===== src/rtl/fifo_pkg.sv =====
// Shared constants and types for the FIFO read-side consumer.
// Default data width and the matching word type.
package fifo_pkg;
  localparam int DEF_DATA_WIDTH = 8;
  localparam int SKID_DEPTH     = 2;
  typedef logic [DEF_DATA_WIDTH-1:0] fifo_data_t;
endpackage


===== src/rtl/fifo_reader_skid.sv =====
// Two-entry in-order output buffer: push into tail, pop from head, clear drops all.
// Push and pop in the same cycle are allowed at any non-zero occupancy.
module fifo_reader_skid
  import fifo_pkg::*;
#(
  parameter int W = DEF_DATA_WIDTH
) (
  input  logic         clk,
  input  logic         reset,
  input  logic         clear,
  input  logic         push,
  input  logic         pop,
  input  logic [W-1:0] din,
  output logic [1:0]   occ,
  output logic [W-1:0] head
);
  logic [W-1:0] tail;

  always_ff @(posedge clk) begin
    if (reset) begin
      occ  <= 2'd0;
      head <= '0;
      tail <= '0;
    end else if (clear) begin
      occ <= 2'd0;
    end else begin
      unique case ({push, pop})
        2'b10: begin
          if (occ == 2'd0) head <= din;
          else             tail <= din;
          occ <= occ + 2'd1;
        end
        2'b01: begin
          head <= tail;
          occ  <= occ - 2'd1;
        end
        // occupancy unchanged; the new word lands behind whatever remains
        2'b11: begin
          if (occ == 2'd1) head <= din;
          else begin
            head <= tail;
            tail <= din;
          end
        end
        default: ;
      endcase
    end
  end
endmodule


===== src/rtl/fifo_reader.sv =====
// FIFO read-port consumer re-presenting popped words as a valid/ready stream.
// Optional pop counter enabled with `define FIFO_READER_STATS_EN.
module fifo_reader
  import fifo_pkg::*;
#(
  parameter int DATA_WIDTH = DEF_DATA_WIDTH
) (
  input  logic                  clk,
  input  logic                  reset,
  input  logic                  en,
  input  logic                  flush,
  output logic                  rd_en,
  input  logic [DATA_WIDTH-1:0] rd_data,
  input  logic                  empty,
  output logic                  m_valid,
  input  logic                  m_ready,
  output logic [DATA_WIDTH-1:0] m_data
`ifdef FIFO_READER_STATS_EN
  ,
  output logic [31:0]           pop_cnt
`endif
);
  logic [1:0] occ;
  logic       inflight;
  logic       accept;
  logic [2:0] committed;

  assign m_valid   = (occ != 2'd0);
  assign accept    = m_valid & m_ready;
  assign committed = {1'b0, occ} + {2'b00, inflight};

  // Credit check counts the word already in flight so the buffer never overflows.
  always_comb begin
    rd_en = 1'b0;
    if (en && !empty && !flush && !reset)
      rd_en = (committed < 3'(SKID_DEPTH)) ||
              ((committed == 3'(SKID_DEPTH)) && accept);
  end

  always_ff @(posedge clk) begin
    if (reset || flush) inflight <= 1'b0;
    else                inflight <= rd_en;
  end

  fifo_reader_skid #(.W(DATA_WIDTH)) u_skid (
    .clk   (clk),
    .reset (reset),
    .clear (flush),
    .push  (inflight & ~flush),
    .pop   (accept),
    .din   (rd_data),
    .occ   (occ),
    .head  (m_data)
  );

`ifdef FIFO_READER_STATS_EN
  always_ff @(posedge clk) begin
    if (reset)      pop_cnt <= '0;
    else if (rd_en) pop_cnt <= pop_cnt + 32'd1;
  end
`endif
endmodule

===== config.mk =====
export PLATFORM = asap7
export DESIGN_NAME = fifo_reader
export DESIGN_NICKNAME = d
export VERILOG_FILES = /design/src/rtl/fifo_pkg.sv /design/src/rtl/fifo_reader_skid.sv /design/src/rtl/fifo_reader.sv
export SDC_FILE = /design/constraint.sdc
export NUM_CORES = 1
export LEC_CHECK = 0
export ABC_AREA = 1
export BUFFER_PORTS_ARGS = -buffer_cell BUFx2_ASAP7_75t_R
export CAP_MARGIN = 30
export CORE_MARGIN = 3
export CORE_UTILIZATION = 40
export CORNER = BC
export CTS_BUF_LIST = BUFx8_ASAP7_75t_R
export CTS_CLUSTER_DIAMETER = 8
export DETAILED_ROUTE_END_ITERATION = 10
export PLACE_DENSITY = 0.63
export SLEW_MARGIN = 40
export SYNTH_ARGS = -nofsm -noshare
export SYNTH_HDL_FRONTEND = slang
export SYNTH_SLANG_ARGS = --single-unit

===== constraint.sdc =====
# times in ps, capacitances in fF
create_clock -name clk -period 220 [get_ports clk]
set_input_delay 11 -clock clk [delete_from_list [all_inputs] [get_ports clk]]
set_output_delay 11 -clock clk [all_outputs]
set_load 3 [all_outputs]

==> impl_results.rst, run 1 <==
.. list-table::
   :header-rows: 1

   * - Metric
     - Value
   * - Share of the synthesized area in the top cell type
     - 0.291
   * - Required @ worst endpoint
     - 244 ps
   * - DR DRC count
     - 0
   * - Slew at the pin closest to its max-slew limit
     - 76.9 ps
   * - Resized Gates After CTS
     - 0
   * - Hold WC Path Type
     - in2reg
   * - CTS H-Tree Depth
     - 1
   * - Category of the critical setup timing path
     - reg2reg
   * - HPWL reported at the end of detailed placement
     - roughly 320 µm
   * - Cell types with the largest area share after synthesis
     - DFFHQNx1 29%, AOI21x1 21%, OAI21x1 11%
   * - Area of the mapped netlist
     - 19.1 µm²
   * - Critical-path cell list
     - INVx4 > AO21x2 > NAND2x2 > OAI21x1 > AOI21x1
   * - Clock insertion delay at the later pin of the skew report
     - 34 ps
   * - Starting density of the core
     - 0.429
   * - Multi-input gate area
     - roughly 12 µm²
   * - Largest area contributor in the synthesized netlist
     - DFFHQNx1
   * - Routed length per placed instance
     - approximately 1.6 µm
   * - Number of max-capacitance violations reported
     - 0
   * - Placed cells
     - 223
   * - Total number of vias
     - 1350
   * - Number of rows in the core area
     - 24
   * - Floorplan die width
     - about 13 µm
   * - Longest Clk Path Bufs
     - 2
   * - Top cells by count, synth
     - 35 x AOI21x1, 21 x INVx1, 20 x NAND2x1, 19 x DFFHQNx1, 18 x OAI21x1
   * - Standby leakage power
     - 13.1 nW
   * - Pre-CTS WS
     - 34.1 ps
   * - Iteration-0 DRC Markers
     - 5
   * - Worst path max stage delay
     - 63 ps
   * - Post-Route Skew
     - 1.26 ps
   * - Final core utilization
     - 0.513
   * - Sum of routed wire length over all layers
     - between 300 and 400 µm
   * - Sequential cell area
     - 5.54 µm²
   * - Power density cells
     - 12500 nW/µm²
   * - Final hold violation count
     - 0
   * - Post-CTS Hold Buffers
     - 10
   * - Number of slew-limit violations in the final report
     - 0
   * - Post-synthesis sequential area ratio
     - 0.291
   * - Number of setup buffers added after CTS
     - 0
   * - Remaining number of nets flagged by the antenna check after routing
     - 0
   * - Fillcell total
     - around 240
   * - Worst-path cell with the longest stage delay
     - DFFHQNx1
   * - Worst Path Max Fanout
     - 16
   * - Final weighted congestion in routability-driven placement
     - roughly 0.49
   * - Sinks on Clock Net
     - 19
   * - Number of search-and-repair iterations in the first detailed-routing pass
     - 2
   * - IO buf count
     - 23
   * - Setup repair after global routing missed its margin
     - no
   * - Beginning of the worst register-to-register path
     - u_skid.occ[0]
   * - Via count of the first global-routing pass
     - 1423
   * - Number of failing setup endpoints in the final timing report
     - 0
   * - CTS root buf
     - BUFx8
   * - Number of cells produced by synthesis
     - 156
   * - Antenna diode instance count
     - 0
   * - Arrival time of the worst setup path
     - around 210 ps
   * - Area grow syn2layout
     - 19.5%
   * - Wire length of the first global-routing pass
     - 640 µm
   * - R2R setup slack
     - 34 ps
   * - Most repeated cell in the gate-level netlist after synthesis
     - AOI21x1
   * - Mean area per synthesized cell
     - 0.122 µm²
   * - Layout Cells excl Fill
     - roughly 240
   * - Count of buffering cells on the critical path with inverters included
     - 1
   * - Period utilisation layout
     - 0.846
   * - Total number of yosys warnings
     - 1
   * - Min Tclk post-route
     - 186 ps
   * - Height of the die
     - 12.9 µm
   * - Proportion of layout cells with a drive suffix above 1
     - 0.307
   * - Cell family with the largest share of critical-path delay
     - flip-flops
   * - Total global routing track utilization
     - 0.0296
   * - Maximum vdd ir drop
     - between 0.003 and 0.004 V
   * - Area of the placeable core
     - 44.4 µm²
   * - Worst Setup SP
     - u_skid.occ[0]
   * - Status
     - finished clean
   * - Layout Nets
     - 204
   * - Pin count of the biggest net entering global routing
     - 17
   * - TritonCTS clock tree
     - built
   * - Die Area
     - 167 µm²
   * - Cts bufs inserted
     - 3
   * - Most common flop cell mapped by yosys
     - DFFHQNx1
   * - Launch point of the worst hold path
     - rd_data[5]
   * - Asr flop ratio synth
     - 0
   * - Clock-pin slew of the registers on the worst-case setup and hold paths
     - 12 ps
   * - Flip-flop and latch count after synthesis
     - 19
   * - Number of distinct standard cells referenced by the synthesized netlist
     - 21
   * - Sum of internal, switching and leakage power
     - 285 µW
   * - Setup TNS after final layout
     - 0 ps
   * - Fmax achieved
     - 5370 MHz
   * - Worst path setup slack after routing
     - 33.9 ps
   * - Net count after synthesis
     - 170
   * - Total grt overflow
     - 0
   * - Endpoint class of the critical path
     - flop
   * - Total I/O pin count
     - 24
   * - Critical path launch point type
     - flop
   * - Detail-routed via count per cell
     - 5.70
   * - Max-slew headroom
     - 0.760
## worst paths after layout
path                                  endpoint  cells past startpoint
worst max-delay path            u_skid.tail[4]                      5
worst min-delay path            u_skid.tail[5]                      4
worst max register to register  u_skid.tail[4]                      5
worst min register to register  u_skid.tail[3]                      1
## metal layers
layer | GRT usage | vias to the layer above | routed length, µm
M1 | - | 576 | -
M2 | 0.0539 | 697 | 132
M3 | 0.0633 | 48 | 194
M4 | 0.0122 | 27 | 27
M5 | 0.0143 | 2 | 25
M6 | 0 | 0 | 0
M7 | 0 | - | 0
## cells in the final DEF (no fill, tap or decap), drive strengths merged
cell type and instances:
BUF 38, AND2 8, NOR2 5, OAI21 18, AO21 11, NAND2 24
AOI21 35, OA21 2, DFFHQN 19, NOR3 1, INV 24, OR4 1
AND3 1, NAND3 2
## power breakdown
group | leakage, nW | total (mW) | switching [mW] | internal, mW
Combinational | 9.46 | 0.0420 | 0.0241 | 0.0179
Clock | 0.489 | 0.109 | 0.0460 | 0.0633
Sequential | 3.13 | 0.134 | 0.00108 | 0.133
Total | 13.1 | 0.285 | 0.0711 | 0.214
## sequential cells by signal (all words and copies together) (netlist names)
name         count
inflight         1
u_skid.head      8
u_skid.tail      8
u_skid.occ       2
## cell type report
cell class                 count  share of cell area
tap                           48              0.0614
clock buffer                   3              0.0230
sequential                    19               0.243
timing repair buffer          35               0.113
inverter                      23              0.0467
multi-input combinational    108               0.510
clock inverter                 1             0.00256
## worst register-to-register path: stages (launching register included)
cell and delay [ps]:
DFFHQNx1 63, INVx4 20, AO21x2 30, NAND2x2 33, OAI21x1 18, AOI21x1 11
## cells by family after synthesis
group / synth area share
buffers and inverters: 0.100
AO/OA/AOI/OAI: 0.386
flip-flops: 0.291
AND/OR/NAND/NOR: 0.223
## stage by stage
step           hold slack (ps)  cell area (µm²)
5_1_grt                   6.72             22.8
4_1_cts                   5.44             22.8
2_1_floorplan             13.5             19.1
3_5_place_dp              30.6             21.5
3_3_place_gp              30.3             21.5
6_report                  5.60             22.8
(Power assumes the default switching activity.)
==> inputs of run 2 (changes only) <==
==> constraint.sdc (replaced) <==
# times in ps, capacitances in fF
create_clock -name clk -period 188 [get_ports clk]
set_input_delay 9.4 -clock clk [delete_from_list [all_inputs] [get_ports clk]]
set_output_delay 9.4 -clock clk [all_outputs]
set_load 3 [all_outputs]
==> run 2 against run 1 <==
  * Register-to-register slack got worse by 25 ps
  * Largest cell class unchanged
  * Flip-flop and latch count did not move
  * Count of clock-buffer cells in the layout did not move
  * Critical endpoint is now u_skid.tail[3]
  * Combinational power rose by 20%
  * Via count rose by 1.5%
  * Final area rose by 1.4%
  * Sequential power rose by 17%
==> impl_results.rst, run 2 (synthesis gave the netlist of run 1 again) <==
.. list-table::
   :header-rows: 1

   * - Metric
     - Value
   * - Number of setup buffers added after CTS
     - 0
   * - Worst path setup slack after routing
     - ~9 ps
   * - Final core utilization
     - 0.520
   * - Setup TNS after final layout
     - 0 ps
   * - Post-Route Skew
     - between 1.5 and 2 ps
   * - Proportion of layout cells with a drive suffix above 1
     - 0.316
   * - Total grt overflow
     - 0
   * - Critical-path cell list
     - INVx4 > AO21x2 > NAND2x2 > OAI21x1 > AOI21x1
   * - Power density cells
     - between 10000 and 15000 nW/µm²
   * - Remaining number of nets flagged by the antenna check after routing
     - 0
   * - Total number of vias
     - 1370
   * - Number of max-capacitance violations reported
     - 0
   * - Largest registers in the final layout
     - u_skid.head (8), u_skid.tail (8), u_skid.occ (2)
   * - Post-CTS Hold Buffers
     - 11
   * - Cts bufs inserted
     - 3
   * - Clock insertion delay at the later pin of the skew report
     - 35 ps
   * - Status
     - finished clean
   * - Resized Gates After CTS
     - 0
   * - Number of slew-limit violations in the final report
     - 0
   * - Max-slew headroom
     - 0.769
   * - Height of the die
     - 12.9 µm
   * - Worst path max stage delay
     - around 63 ps
   * - Sinks on Clock Net
     - 19
   * - Layer with the highest usage after global routing
     - M3
   * - Die Area
     - 167 µm²
   * - Final weighted congestion in routability-driven placement
     - 0.487
   * - CTS H-Tree Depth
     - 1
   * - Hold WC Path Type
     - in2reg
   * - Layout Nets
     - about 210
   * - Most common cell after layout, fill and taps aside
     - AOI21x1
   * - Category of the critical setup timing path
     - reg2reg
   * - Required @ worst endpoint
     - 212 ps
   * - Number of failing setup endpoints in the final timing report
     - 0
   * - Via count of the first global-routing pass
     - 1363
   * - Final hold violation count
     - 0
   * - Critical path launch point type
     - flop
   * - Wire length of the first global-routing pass
     - 630 µm
   * - Worst Path Max Fanout
     - 16
   * - Arrival time of the worst setup path
     - 203 ps
   * - Detail-routed via count per cell
     - 5.68
   * - Total I/O pin count
     - 24
   * - Slew at the pin closest to its max-slew limit
     - 73.8 ps
   * - Period utilisation layout
     - 0.952
   * - IO buf count
     - 23
   * - Endpoint class of the critical path
     - flop
   * - Global-route M2 utilization
     - 0.0574
   * - Maximum vdd ir drop
     - 0.00365 V
   * - Pre-CTS WS
     - 9.97 ps
   * - Floorplan die width
     - between 10 and 15 µm
   * - Total global routing track utilization
     - 0.0301
   * - Fillcell total
     - 262
   * - Iteration-0 DRC Markers
     - 22
   * - HPWL reported at the end of detailed placement
     - 318 µm
   * - Worst-path cell with the longest stage delay
     - DFFHQNx1
   * - Pin count of the biggest net entering global routing
     - 17
   * - CTS root buf
     - BUFx8
   * - Area grow syn2layout
     - 21.2%
   * - Clock-pin slew of the registers on the worst-case setup and hold paths
     - 13 ps
   * - Number of search-and-repair iterations in the first detailed-routing pass
     - 2
   * - Highest-count cells in the layout ignoring fill and taps
     - 35 x AOI21x1, 34 x BUFx2, 22 x INVx1, 20 x NAND2x1, 19 x DFFHQNx1
   * - TritonCTS clock tree
     - built
   * - Standby leakage power
     - 13.5 nW
   * - Sum of routed wire length over all layers
     - 388 µm
   * - Count of buffering cells on the critical path with inverters included
     - 1
   * - Min Tclk post-route
     - 179 ps
   * - Fmax achieved
     - 5590 MHz
   * - Routed length per placed instance
     - ~1.6 µm
   * - Antenna diode instance count
     - 0
   * - DR DRC count
     - 0
   * - GRT M4 Usage
     - 0.0129
   * - Cell family with the largest share of critical-path delay
     - flip-flops
   * - Longest Clk Path Bufs
     - 2
   * - Starting density of the core
     - 0.429
   * - Area of the placeable core
     - about 44 µm²
   * - M3 usage in global routing
     - 0.0596
   * - Number of rows in the core area
     - 24
   * - Sum of internal, switching and leakage power
     - 335 µW
   * - Setup repair after global routing missed its margin
     - no
## run 2: through the flow
| stage | cells | hold WS (ps) | cell area, µm² |
|---|---|---|---|
| final | 241 | 3.68 | 23.1 |
| after detailed placement | 226 | 28.7 | 21.7 |
| after global placement | 226 | 28.2 | 21.7 |
| after global routing | 241 | 4.77 | 23.1 |
| after floorplan | 156 | 11.9 | 19.1 |
| after CTS | 241 | 3.55 | 23.1 |
## run 2: area by class of cell
class / count / area [µm²] / share of cell area
inverters: 23 / 1.06 / 0.0461
repair buffers: 39 / 2.92 / 0.126
well taps: 48 / 1.40 / 0.0606
multi-input cells: 108 / 11.6 / 0.503
flip-flops and latches: 19 / 5.54 / 0.240
clock buffers: 3 / 0.525 / 0.0227
clock inverters: 1 / 0.0437 / 0.00189
## run 2: final timing paths
kind | startpoint | endpoint | slack [ps] | depth (start not counted)
min reg2reg | u_skid.tail[0] | u_skid.tail[0] | 39 | 1
max reg2reg | u_skid.occ[0] | u_skid.tail[3] | 9 | 5
max | u_skid.occ[0] | u_skid.tail[3] | 9 | 5
min | rd_data[5] | u_skid.tail[5] | 4 | 4
## run 2: routing by layer
metal	vias to the layer above	wire length [µm]
M3	45	191
M1	584	-
M4	23	26
M6	0	0
M7	-	0
M2	716	140
M5	2	29
## run 2: worst min-delay path: cells and delay by family
family	cells	cell delay [ps]
buf+inv	2	25
compound gates	2	15
## run 2: power breakdown
group          leakage [nW]  switching, mW  internal (mW)
Sequential             3.13       0.000995          0.156
Clock                 0.473         0.0541         0.0737
Combinational          9.90         0.0286         0.0217
Total                  13.5         0.0837          0.251
==> inputs of run 3 (changes only) <==
--- a/config.mk
+++ b/config.mk
@@ -6,7 +6,6 @@
 export NUM_CORES = 1
 export LEC_CHECK = 0
 export ABC_AREA = 1
-export BUFFER_PORTS_ARGS = -buffer_cell BUFx2_ASAP7_75t_R
 export CAP_MARGIN = 30
 export CORE_MARGIN = 3
 export CORE_UTILIZATION = 40
@@ -14,7 +13,8 @@
 export CTS_BUF_LIST = BUFx8_ASAP7_75t_R
 export CTS_CLUSTER_DIAMETER = 8
 export DETAILED_ROUTE_END_ITERATION = 10
-export PLACE_DENSITY = 0.63
+export DONT_BUFFER_PORTS = 1
+export PLACE_DENSITY = 0.56
 export SLEW_MARGIN = 40
 export SYNTH_ARGS = -nofsm -noshare
 export SYNTH_HDL_FRONTEND = slang
==> constraint.sdc (replaced) <==
# times in ps, capacitances in fF
create_clock -name clk -period 188 [get_ports clk]
set_input_delay 9.4 -clock clk [delete_from_list [all_inputs] [get_ports clk]]
set_output_delay 9.4 -clock clk [all_outputs]
set_load 10 [all_outputs]
==> run 3 against run 2 <==
  * Worst hold slack worse by 1.4 ps
  * Final area grew 0.50%
  * Sequential share of layout area fell by 0.12 points
  * Clock skew down 0.83 ps
  * Critical path depth grew 2
  * Total power up 0.40%
  * Fmax fell by 1.6%
  * Via count rose by 1.7%
  * Sequential power about the same
  * Combinational power is 3% higher
  * First-iteration DRC count down 64%
  * Critical endpoint unchanged
  * Largest power group unchanged
==> impl_results.rst, run 3 (synthesis gave the netlist of run 1 again) <==
.. list-table::
   :header-rows: 1

   * - Metric
     - Value
   * - Worst r2r path cells
     - 7
   * - Sum of internal, switching and leakage power
     - 336 µW
   * - Standby leakage power
     - 14.5 nW
   * - Sum of routed wire length over all layers
     - 413 µm
   * - Final hold violation count
     - 0
   * - Wire length of the first global-routing pass
     - 651 µm
   * - Cts bufs inserted
     - 3
   * - Proportion of layout cells with a drive suffix above 1
     - 0.314
   * - Clock insertion delay at the later pin of the skew report
     - 34 ps
   * - CTS root buf
     - BUFx8
   * - Starting density of the core
     - 0.429
   * - Endpoint class of the critical path
     - flop
   * - Arrival time of the worst setup path
     - 213 ps
   * - GRT M4 Usage
     - 0.0230
   * - Required @ worst endpoint
     - between 200 and 250 ps
   * - Area grow syn2layout
     - 21.8%
   * - Longest Clk Path Bufs
     - 2
   * - Power density cells
     - ~14000 nW/µm²
   * - Highest-count cells in the layout ignoring fill and taps
     - 35 x AOI21x1, 21 x INVx1, 20 x NAND2x1, 19 x BUFx2, 19 x DFFHQNx1
   * - Count of buffering cells on the critical path with inverters included
     - 4
   * - Worst Hold Slack
     - 2.27 ps
   * - Min Tclk post-route
     - 182 ps
   * - M3 wire len
     - 180 µm
   * - Setup repair after global routing missed its margin
     - no
   * - Number of rows in the core area
     - 24
   * - Number of search-and-repair iterations in the first detailed-routing pass
     - 2
   * - DR DRC count
     - 0
   * - Layout Cells excl Fill
     - 239
   * - Status
     - finished clean
   * - Number of failing setup endpoints in the final timing report
     - 0
   * - Most common cell after layout, fill and taps aside
     - AOI21x1
   * - Area of placed instances
     - slightly above 20 µm²
   * - Final cell area excluding filler cells
     - 23.2 µm²
   * - Most frequent CP cell
     - BUFx3
   * - TritonCTS clock tree
     - built
   * - Hold WC Path Type
     - in2reg
   * - Setup TNS after final layout
     - 0 ps
   * - Floorplan die width
     - roughly 13 µm
   * - Cell depth of the worst setup path
     - 7
   * - Total global routing track utilization
     - 0.0310
   * - M2 routed wirelength after detailed routing
     - 155 µm
   * - Sinks on Clock Net
     - 19
   * - Period utilisation layout
     - 0.967
   * - Post-Route Skew
     - 1.16 ps
   * - M3 usage in global routing
     - 0.0532
   * - M4 Wirelength
     - between 50 and 60 µm
   * - Total I/O pin count
     - 24
   * - Max-slew headroom
     - 0.739
   * - Worst path max stage delay
     - 46 ps
   * - Pin count of the biggest net entering global routing
     - 17
   * - Maximum vdd ir drop
     - 0.00362 V
   * - Slew at the pin closest to its max-slew limit
     - 83.5 ps
   * - CTS H-Tree Depth
     - 1
   * - Antenna diode instance count
     - 0
   * - Worst path setup slack after routing
     - 6.19 ps
   * - Layout Nets
     - around 210
   * - Worst-path cell with the longest stage delay
     - DFFHQNx1
   * - Pre-CTS WS
     - between 10 and 15 ps
   * - Via count of the first global-routing pass
     - 1316
   * - Number of max-capacitance violations reported
     - 0
   * - Final core utilization
     - 0.523
   * - Hold Path Cell Cnt
     - 3
   * - Detail-routed via count per cell
     - 5.83
   * - Iteration-0 DRC Markers
     - 8
   * - Total number of vias
     - 1393
   * - Category of the critical setup timing path
     - reg2reg
   * - Critical path launch point type
     - flop
   * - Largest registers in the final layout
     - u_skid.head (8), u_skid.tail (8), u_skid.occ (2)
   * - Placed cells
     - 209
   * - Final weighted congestion in routability-driven placement
     - 0.476
   * - Fillcell total
     - between 200 and 300
   * - HPWL reported at the end of detailed placement
     - 319 µm
   * - Global-route M2 utilization
     - 0.0633
   * - Number of slew-limit violations in the final report
     - 0
   * - Worst Path Max Fanout
     - 16
   * - Fmax achieved
     - 5500 MHz
   * - Height of the die
     - 12.9 µm
   * - Clock-pin slew of the registers on the worst-case setup and hold paths
     - 12 ps
   * - IO buf count
     - 0
   * - Area of the placeable core
     - between 40 and 50 µm²
   * - Critical-path cell list
     - BUFx3 > INVx4 > AO21x2 > NAND2x2 > BUFx3 > AOI21x1 > BUFx2
   * - Remaining number of nets flagged by the antenna check after routing
     - 0
   * - Cell family with the largest share of critical-path delay
     - buffers and inverters
   * - Routed length per placed instance
     - 1.73 µm
   * - Total grt overflow
     - 0
   * - Layer with the highest usage after global routing
     - M2
   * - Die Area
     - ~170 µm²
## run 3: changes by cell type in the layout (fill, tap and decap cells not counted)
cell / before / now
BUFx6f: 0 / 1
INVx1: 22 / 21
BUFx3: 5 / 17
INVx2: 1 / 2
BUFx2: 34 / 19
## run 3: final timing paths
path             startpoint              to  slack, ps
min reg2reg  u_skid.tail[0]  u_skid.tail[0]         39
max reg2reg   u_skid.occ[0]  u_skid.tail[3]          6
max           u_skid.occ[0]  u_skid.tail[3]          6
min                 m_ready   u_skid.occ[1]          2
## run 3: worst reg2reg max path, stage delays in order (launching register included)
cell,delay [ps]
DFFHQNx1,46
BUFx3,23
INVx4,6
AO21x2,23
NAND2x2,33
BUFx3,26
AOI21x1,7
BUFx2,15
## run 3: final cells by class
| type | instances | area (µm²) | share of cell area |
|---|---|---|---|
| Sequential cell | 19 | 5.54 | 0.239 |
| Multi-Input combinational cell | 108 | 11.6 | 0.500 |
| Tap cell | 48 | 1.40 | 0.0603 |
| Inverter | 23 | 1.06 | 0.0458 |
| Clock buffer | 3 | 0.525 | 0.0226 |
| Timing Repair Buffer | 37 | 3.02 | 0.130 |
| Clock inverter | 1 | 0.0583 | 0.00251 |
## run 3: repair_timing
action,CTS,global route
setup buffers,0,7
gates resized for setup,0,0
endpoints found under the setup margin,0,6
hold buffers,19,0
hold endpoints to repair,18,0
## run 3: layer usage
metal  share of wire  up-vias
M7                 0        -
M6                 0        0
M5             0.058        0
M4              0.13       17
M3              0.44       60
M2              0.38      736
M1                 -      580
## run 3: report_power, final
group | leakage [nW] | internal (mW) | switching (mW)
Combinational | 10.9 | 0.0193 | 0.0325
Clock | 0.489 | 0.0741 | 0.0536
Sequential | 3.13 | 0.156 | 0.000808
